## config.mk

```make
export PLATFORM = ihp-sg13g2
export DESIGN_NAME = fmul_axis
export DESIGN_NICKNAME = d
export VERILOG_FILES = /design/src/rtl/fmul_axis.sv
export SDC_FILE = /design/constraint.sdc
export NUM_CORES = 2
export LEC_CHECK = 0
export BUFFER_PORTS_ARGS = -buffer_cell sg13g2_buf_2
export CORE_MARGIN = 17
export CORE_UTILIZATION = 25
export DETAILED_ROUTE_END_ITERATION = 8
export PLACE_DENSITY = 0.46
export SETUP_SLACK_MARGIN = 0.3
export SYNTH_ARGS = -nofsm -noshare
export SYNTH_HDL_FRONTEND = slang
export SYNTH_SLANG_ARGS = --single-unit
```

## constraint.sdc

```tcl
create_clock -name CLK -period 5.4 [get_ports CLK]
set_clock_uncertainty 0.05 [all_clocks]
set_input_delay 0.81 -clock CLK [delete_from_list [all_inputs] [get_ports CLK]]
set_output_delay 0.81 -clock CLK [all_outputs]
set_load 0.01 [all_outputs]
```

## src/rtl/fmul_axis.sv

```systemverilog
// IEEE-754 binary32 multiplier behind joined A/B AXI-stream inputs.
// Three pipeline stages: unpack/classify, 24x24 multiply, normalize/round/pack.
module fmul_axis (
  input  logic        CLK,
  input  logic        INITIALIZE,
  input  logic        s_axis_a_tvalid,
  output logic        s_axis_a_tready,
  input  logic [31:0] s_axis_a_tdata,
  input  logic        s_axis_b_tvalid,
  output logic        s_axis_b_tready,
  input  logic [31:0] s_axis_b_tdata,
  output logic        m_axis_result_tvalid,
  input  logic        m_axis_result_tready,
  output logic [31:0] m_axis_result_tdata
);

  typedef enum logic [1:0] {CLS_NORM, CLS_ZERO, CLS_INF, CLS_NAN} cls_t;

  // Handshake: a transfer happens on a rising edge where tvalid and tready are
  // both high. A and B only transfer together; the whole pipeline freezes while
  // the output holds a product the consumer has not taken.
  logic stall;
  logic accept;

  assign stall           = m_axis_result_tvalid & ~m_axis_result_tready;
  assign s_axis_a_tready = s_axis_b_tvalid & ~stall & ~INITIALIZE;
  assign s_axis_b_tready = s_axis_a_tvalid & ~stall & ~INITIALIZE;
  assign accept          = s_axis_a_tvalid & s_axis_b_tvalid & ~stall & ~INITIALIZE;

  logic               s1_valid_q, s1_valid_d;
  logic               s1_sign_q, s1_sign_d;
  logic signed [9:0]  s1_exp_q, s1_exp_d;
  logic [23:0]        s1_ma_q, s1_ma_d;
  logic [23:0]        s1_mb_q, s1_mb_d;
  cls_t               s1_cls_q, s1_cls_d;

  logic               s2_valid_q, s2_valid_d;
  logic               s2_sign_q, s2_sign_d;
  logic signed [9:0]  s2_exp_q, s2_exp_d;
  logic [47:0]        s2_prod_q, s2_prod_d;
  cls_t               s2_cls_q, s2_cls_d;

  logic               out_valid_q, out_valid_d;
  logic [31:0]        out_data_q, out_data_d;

  logic [7:0] a_exp, b_exp;
  logic       a_nan, b_nan, a_inf, b_inf, a_zero, b_zero;

  always_comb begin
    a_exp  = s_axis_a_tdata[30:23];
    b_exp  = s_axis_b_tdata[30:23];
    a_nan  = (a_exp == 8'hFF) && (s_axis_a_tdata[22:0] != 23'd0);
    b_nan  = (b_exp == 8'hFF) && (s_axis_b_tdata[22:0] != 23'd0);
    a_inf  = (a_exp == 8'hFF) && (s_axis_a_tdata[22:0] == 23'd0);
    b_inf  = (b_exp == 8'hFF) && (s_axis_b_tdata[22:0] == 23'd0);
    // Denormals share the zero exponent and are flushed with true zeros.
    a_zero = (a_exp == 8'h00);
    b_zero = (b_exp == 8'h00);

    s1_valid_d = s1_valid_q;
    s1_sign_d  = s1_sign_q;
    s1_exp_d   = s1_exp_q;
    s1_ma_d    = s1_ma_q;
    s1_mb_d    = s1_mb_q;
    s1_cls_d   = s1_cls_q;
    if (!stall) begin
      s1_valid_d = accept;
      if (accept) begin
        s1_sign_d = s_axis_a_tdata[31] ^ s_axis_b_tdata[31];
        s1_exp_d  = $signed({2'b00, a_exp}) + $signed({2'b00, b_exp}) - 10'sd127;
        s1_ma_d   = {1'b1, s_axis_a_tdata[22:0]};
        s1_mb_d   = {1'b1, s_axis_b_tdata[22:0]};
        if (a_nan || b_nan || (a_inf && b_zero) || (b_inf && a_zero))
          s1_cls_d = CLS_NAN;
        else if (a_inf || b_inf)
          s1_cls_d = CLS_INF;
        else if (a_zero || b_zero)
          s1_cls_d = CLS_ZERO;
        else
          s1_cls_d = CLS_NORM;
      end
    end
  end

  always_comb begin
    s2_valid_d = s2_valid_q;
    s2_sign_d  = s2_sign_q;
    s2_exp_d   = s2_exp_q;
    s2_prod_d  = s2_prod_q;
    s2_cls_d   = s2_cls_q;
    if (!stall) begin
      s2_valid_d = s1_valid_q;
      if (s1_valid_q) begin
        s2_sign_d = s1_sign_q;
        s2_exp_d  = s1_exp_q;
        s2_prod_d = 48'(s1_ma_q) * 48'(s1_mb_q);
        s2_cls_d  = s1_cls_q;
      end
    end
  end

  logic [22:0]       mant;
  logic              guard, sticky, round_up;
  logic [23:0]       mant_r;
  logic signed [9:0] exp_n;
  logic [31:0]       result;

  always_comb begin
    if (s2_prod_q[47]) begin
      mant   = s2_prod_q[46:24];
      guard  = s2_prod_q[23];
      sticky = |s2_prod_q[22:0];
      exp_n  = s2_exp_q + 10'sd1;
    end else begin
      mant   = s2_prod_q[45:23];
      guard  = s2_prod_q[22];
      sticky = |s2_prod_q[21:0];
      exp_n  = s2_exp_q;
    end
    round_up = guard & (sticky | mant[0]);
    mant_r   = {1'b0, mant} + {23'd0, round_up};
    // A rounding carry leaves the fraction all zeros and bumps the exponent.
    if (mant_r[23]) exp_n = exp_n + 10'sd1;

    case (s2_cls_q)
      CLS_NAN:  result = 32'h7FC0_0000;
      CLS_INF:  result = {s2_sign_q, 8'hFF, 23'd0};
      CLS_ZERO: result = {s2_sign_q, 31'd0};
      default: begin
        if (exp_n >= 10'sd255)
          result = {s2_sign_q, 8'hFF, 23'd0};
        else if (exp_n <= 10'sd0)
          result = {s2_sign_q, 31'd0};
        else
          result = {s2_sign_q, exp_n[7:0], mant_r[22:0]};
      end
    endcase

    out_valid_d = out_valid_q;
    out_data_d  = out_data_q;
    if (!stall) begin
      out_valid_d = s2_valid_q;
      if (s2_valid_q) out_data_d = result;
    end
  end

  always_ff @(posedge CLK) begin
    if (INITIALIZE) begin
      s1_valid_q  <= 1'b0;
      s1_sign_q   <= 1'b0;
      s1_exp_q    <= '0;
      s1_ma_q     <= '0;
      s1_mb_q     <= '0;
      s1_cls_q    <= CLS_NORM;
      s2_valid_q  <= 1'b0;
      s2_sign_q   <= 1'b0;
      s2_exp_q    <= '0;
      s2_prod_q   <= '0;
      s2_cls_q    <= CLS_NORM;
      out_valid_q <= 1'b0;
      out_data_q  <= 32'h0000_0000;
    end else begin
      s1_valid_q  <= s1_valid_d;
      s1_sign_q   <= s1_sign_d;
      s1_exp_q    <= s1_exp_d;
      s1_ma_q     <= s1_ma_d;
      s1_mb_q     <= s1_mb_d;
      s1_cls_q    <= s1_cls_d;
      s2_valid_q  <= s2_valid_d;
      s2_sign_q   <= s2_sign_d;
      s2_exp_q    <= s2_exp_d;
      s2_prod_q   <= s2_prod_d;
      s2_cls_q    <= s2_cls_d;
      out_valid_q <= out_valid_d;
      out_data_q  <= out_data_d;
    end
  end

  assign m_axis_result_tvalid = out_valid_q;
  assign m_axis_result_tdata  = out_data_q;

endmodule

```

# Word-level counts from Yosys, hierarchy flattened
# Index checks and enable logic that the tools add are counted.
dict set report word_totals {
  in_bits 69
  ff_bits 157
  elab_cells 73
  output_inout_bits 35
}
dict set report classes {
  muxes 11
  add_sub_neg 5
  mul 1
  n_bitwise 14
  n_reduce_logical 22
  eq_ne 5
  magnitude_cmp 2
}
# op n
set ops {}
lappend ops {{one-hot mux 32 bit (3 select lines)} 1}
lappend ops {{two-way mux 31 bit} 2}
lappend ops {{multiplier 24 x 24 -> 48 bit} 1}
lappend ops {{zero test 23 bit} 2}
lappend ops {{nonzero test 23 bit} 2}
lappend ops {{adder 23 x 1 -> 24 bit} 1}
lappend ops {{two-way mux 23 bit} 1}
lappend ops {{OR reduction 23 bit} 1}
lappend ops {{OR reduction 22 bit} 1}
lappend ops {{adder 10 x 2 -> 10 bit, second input constant} 2}
lappend ops {{two-way mux 10 bit} 2}
lappend ops {{== test 8 bit, second input constant} 2}
lappend ops {{zero test 8 bit} 2}
lappend ops {{greater-or-equal comparator 10 x 9 -> 1 bit, second input constant} 1}
lappend ops {{less-or-equal comparator 10 x 1 -> 1 bit, second input constant} 1}
lappend ops {{subtractor 9 x 7 -> 10 bit, second input constant} 1}
lappend ops {{adder 8 x 8 -> 9 bit} 1}
lappend ops {{AND 1 bit} 9}
lappend ops {{logical AND 1 bit} 6}
lappend ops {{AND reduction 2 bit} 3}
lappend ops {{logical OR 1 bit} 5}
lappend ops {{== test 2 bit, second input constant} 2}
lappend ops {{two-way mux 2 bit} 2}
lappend ops {{two-way mux 1 bit} 3}
lappend ops {{4 further kinds} 6}

# Longest topological paths before layout
dict set report logic_depth {
  ltp_word 10
  ltp_mapped 39
  mapped_depth_nobuf 29
}

# Worst setup path before layout
# Ideal clock, no wire load.
dict set report synth_timing {
  path_type {register to register}
  from {reg s1_ma_q[2]}
  to {reg s2_prod_q[44]}
  stages_incl_launch_ff 36
  synth_period_minus_slack_ns 4.349
  t_required_ns 5.226
  t_arrival_ns 4.174
  path_buffers 6
  slack_ns 1.051
  path_cell_list {dfrbpq_1 buf_8 buf_8 buf_8 a22oi_1 o21ai_1 xor2_1 xnor2_1 xor2_1 xnor2_1 xor2_1 xor2_1 o21ai_1 o21ai_1 mux2_1 xnor2_1 buf_4 o21ai_1 a21o_1 a221oi_1 nand3_1 a221oi_1 buf_2 a221oi_1 nand2b_2 o21ai_1 a21oi_2 o21ai_1 buf_4 a221oi_1 nor2_2 a21oi_2 o21ai_1 xnor2_1 nand2_2 a21oi_2}
}
dict set report synth_via {
  elab_chain_cells 1
}
# item line
set synth_lines {}
lappend synth_lines {{from (decl)} 33} ;# logic [23:0] s1_ma_q, s1_ma_d;
lappend synth_lines {{from (signal assigned)} 166} ;# s1_ma_q <= s1_ma_d;
lappend synth_lines {{multiplier 24 x 24 -> 48 bit} 96} ;# s2_prod_d = 48'(s1_ma_q) * 48'(s1_mb_q);
lappend synth_lines {{to (signal assigned)} 172} ;# s2_prod_q <= s2_prod_d;
lappend synth_lines {{to (decl)} 40} ;# logic [47:0] s2_prod_q, s2_prod_d;
# No other way between the ends.
# A chain may end at the register's enable or synchronous reset.

# Worst setup path in the final report
dict set report layout_timing {
  from {reg s1_mb_q[6]}
  to {reg s2_prod_q[44]}
}
dict set report layout_via {
  elab_chain_cells 1
}
# item line
set layout_lines {}
lappend layout_lines {{from (decl)} 34} ;# logic [23:0] s1_mb_q, s1_mb_d;
lappend layout_lines {{from (signal assigned)} 167} ;# s1_mb_q <= s1_mb_d;
lappend layout_lines {{multiplier 24 x 24 -> 48 bit} 96}
# No other way between the ends.

==> impl_metrics.csv <==
group,metric,value,unit
outcome,status,"finished, violations left",
outcome,violations,"max-fanout violations",
placed_design,portBuffers,103,
worst_setup_path,cp.arrival,5.07,ns
route,vias,37700,
synth,synth_flop_cell,"dfrbpq_1",
route,via_per_inst,6.02,
worst_setup_path,slowest_delay,0.24,ns
synth,synth_comb_area_leader,"simple AND/OR/NAND/NOR gates",
clock_tree,htreeDepth,5,
synth,synth.largest_area_cell,"xnor2_1",
clock_tree,clockBufferDepth,3,
grt,overflow,0,
power_and_ir_drop,p_leak,11800,nW
floorplan,io_pins,104,
grt,grtUsageTotal,0.0713,
min_path,hold_class,"flop to flop",
worst_setup_path,critPathKind,"flop to flop",
synth,muxShareOfSynthArea,0.0101,
finish,layoutNonFillerInstCount,6258,
timing,slew_headroom,0.589,
worst_setup_path,critPathRequiredTime,5.55,ns
synth,avgSynthCellArea,11.4,um^2
placed_design,placed_area,63800,um^2
timing,drv_fanout,1,
power_and_ir_drop,power.total,4.74,mW
finish,area_growth,7.66,%
timing,clock.fmax,204,MHz
timing,setup_viol,0,
finish,fillers,18200,
synth,ys_types,36,
floorplan,core,255000,um^2
route,drt_iter0_markers,2103,
route,first_pass_iters,5,
worst_setup_path,path_max_fanout,8,
timing,period_share,0.909,
synth,yosys.area_share.xor_xnor,0.242,
job,maxCapViolCount,0,
timing,slew_violations,0,
timing,finalSetupTns,0,ns
timing,hold_violations,0,
worst_setup_path,endpoint_kind,"flop",
clock_tree,cts_tree,"done",
worst_setup_path,cp_slowest_cell,"dfrbpq_2",
timing,grt_setup_unrepaired,"yes",
floorplan,die_h,542,um
grt,antenna_found_initial,1,
route,ant_nets,0,
timing,hold_slack,0.234,ns
floorplan,taps,0,
timing,worst_slew_pin_slew,1.03,ns
synth,yosys.area_share.simple,0.319,
floorplan,die-area,294000,um^2
clock_tree,path_clk_slew,0.02,ns
route,wirelength,170,mm
placed_design,dp.cells,5853,
synth,synthCells,5669,
finish,final_area,69500,um^2
clock_tree,worstSkewPairLatency,0.33,ns
route,wl_per_cell,27.1,um
floorplan,rows,133,
synth,synth.most_common_cell,"nand2_1",
synth,synth_seq_cells,156,
synth,seq_area_frac_synth,0.118,
power_and_ir_drop,pwr_density_cell,68.1,nW/um^2
placed_design,routabilityCongestion,0.490,
worst_setup_path,start_kind,"flop",
placed_design,hpwl,143,mm
synth,synthTopCellsByArea,"xnor2_1, dfrbpq_1, nand2_1",
finish,nets,6323,
grt,grt_pass1_vias,35800,
floorplan,die_x,542,um
synth,syn_area,64600,um^2
floorplan,start_util,0.253,
route,drc,0,
worst_setup_path,cp_common_cell,"xnor2_1",
grt,grt_pass1_wl,248,mm
finish,drive_gt1_frac,0.0815,
synth,synth-compound-area-share,0.190,
grt,grt_max_degree,17,
synth,netlist.area_leader.share,0.176,
synth,ys_warn_count,1,
timing,period_needed,4.91,ns
clock_tree,clock_sinks,156,
synth,synth_common_cells,"nand2_1, xnor2_1, o21ai_1",
clock_tree,numCtsBuffers,49,
power_and_ir_drop,ir_worst_vdd,1.83,mV
clock_tree,cts-root-buf,"buf_16",
routing by layer:
layer,track usage,routed length (um),vias to the layer above
Metal3,0.121,76700,753
Metal4,0.00215,6040,2
Metal5,0,8,-
Metal2,0.166,87100,17100
Metal1,-,-,19800
sequential cells by signal, summed over array words and instances, names as in the netlist:
register,flops
s1_sign_q,1
s1_exp_q,10
s2_exp_q,10
s2_sign_q,1
m_axis_result_tvalid,1
s1_cls_q,2
m_axis_result_tdata,32
s2_cls_q,2
s2_valid_q,1
s2_prod_q,48
s1_mb_q,23
s1_ma_q,24
s1_valid_q,1
kinds of logic (layout without fill, tap and decap cells):
| group | after synthesis | count (layout) |
|---|---|---|
| other cells | 1 | 158 |
| compound gates | 1232 | 1232 |
| xor+xnor | 1078 | 1078 |
| buf+inv | 698 | 1130 |
| simple gates | 2468 | 2468 |
| mux | 36 | 36 |
| flops | 156 | 156 |
final cells by class:
class | count | area (um^2) | share of cell area
multi-input cells | 4814 | 49500 | 0.711
repair buffers | 968 | 8380 | 0.121
flip-flops and latches | 156 | 7700 | 0.111
clock buffers | 49 | 2220 | 0.0320
tie cells | 156 | 1130 | 0.0163
inverters | 109 | 593 | 0.00853
clock inverters | 4 | 21.8 | 0.000313
diodes | 2 | 10.9 | 0.000157
worst paths after layout:
check | start | to | slack, ns | cells after the start
hold reg to reg | s1_exp_q[3] | s1_exp_q[3] | 0.23 | 2
setup / recovery | s1_mb_q[6] | s2_prod_q[44] | 0.49 | 35
setup reg to reg | s1_mb_q[6] | s2_prod_q[44] | 0.49 | 35
hold / removal | s1_exp_q[3] | s1_exp_q[3] | 0.23 | 2
per-stage QoR:
stage / worst slack (ns) / util
after floorplan: 1.05 / -
after global placement: 0.0268 / 0.250
after detailed placement: 0.00136 / 0.250
after CTS: 0.298 / 0.261
after global routing: 0.121 / 0.272
final: 0.490 / 0.272
power by group:
group / switching [mW] / total [mW] / internal, mW
Combinational: 0.732 / 1.21 / 0.480
Clock: 0.529 / 1.86 / 1.32
Sequential: 0.0458 / 1.67 / 1.62
cells in the final DEF (no fill, tap or decap), drive strengths merged, types with 31 or more instances in the layout:
cell and n:
or2 149, nor2b 74, a22oi 150, a221oi 53, buf 1017, dfrbpq 156
nand4 140, a21oi 363, nor4 33, a21o 132, and3 31, nand2 1054
nor3 84, and2 181, o21ai 534, xnor2 783, nor2 381, nand3 137
or3 33, inv 113, mux2 36, xor2 295, nand2b 119, tiehi 156
worst max-delay path: cells and delay by family, from the launching register on:
kind	cells	cell delay (ns)
compound gates	11	1.30
xor+xnor	8	1.12
simple gates	9	1.11
buf+inv	7	0.99
flops	1	0.24
timing repair:
item                       4_1_cts  5_1_grt
hold buffers                     0        0
pin swaps                       34      257
gates resized for setup         30      173
setup buffers                   48      302
setup endpoints to repair        9       14
Power figures use the tool's default switching activity.
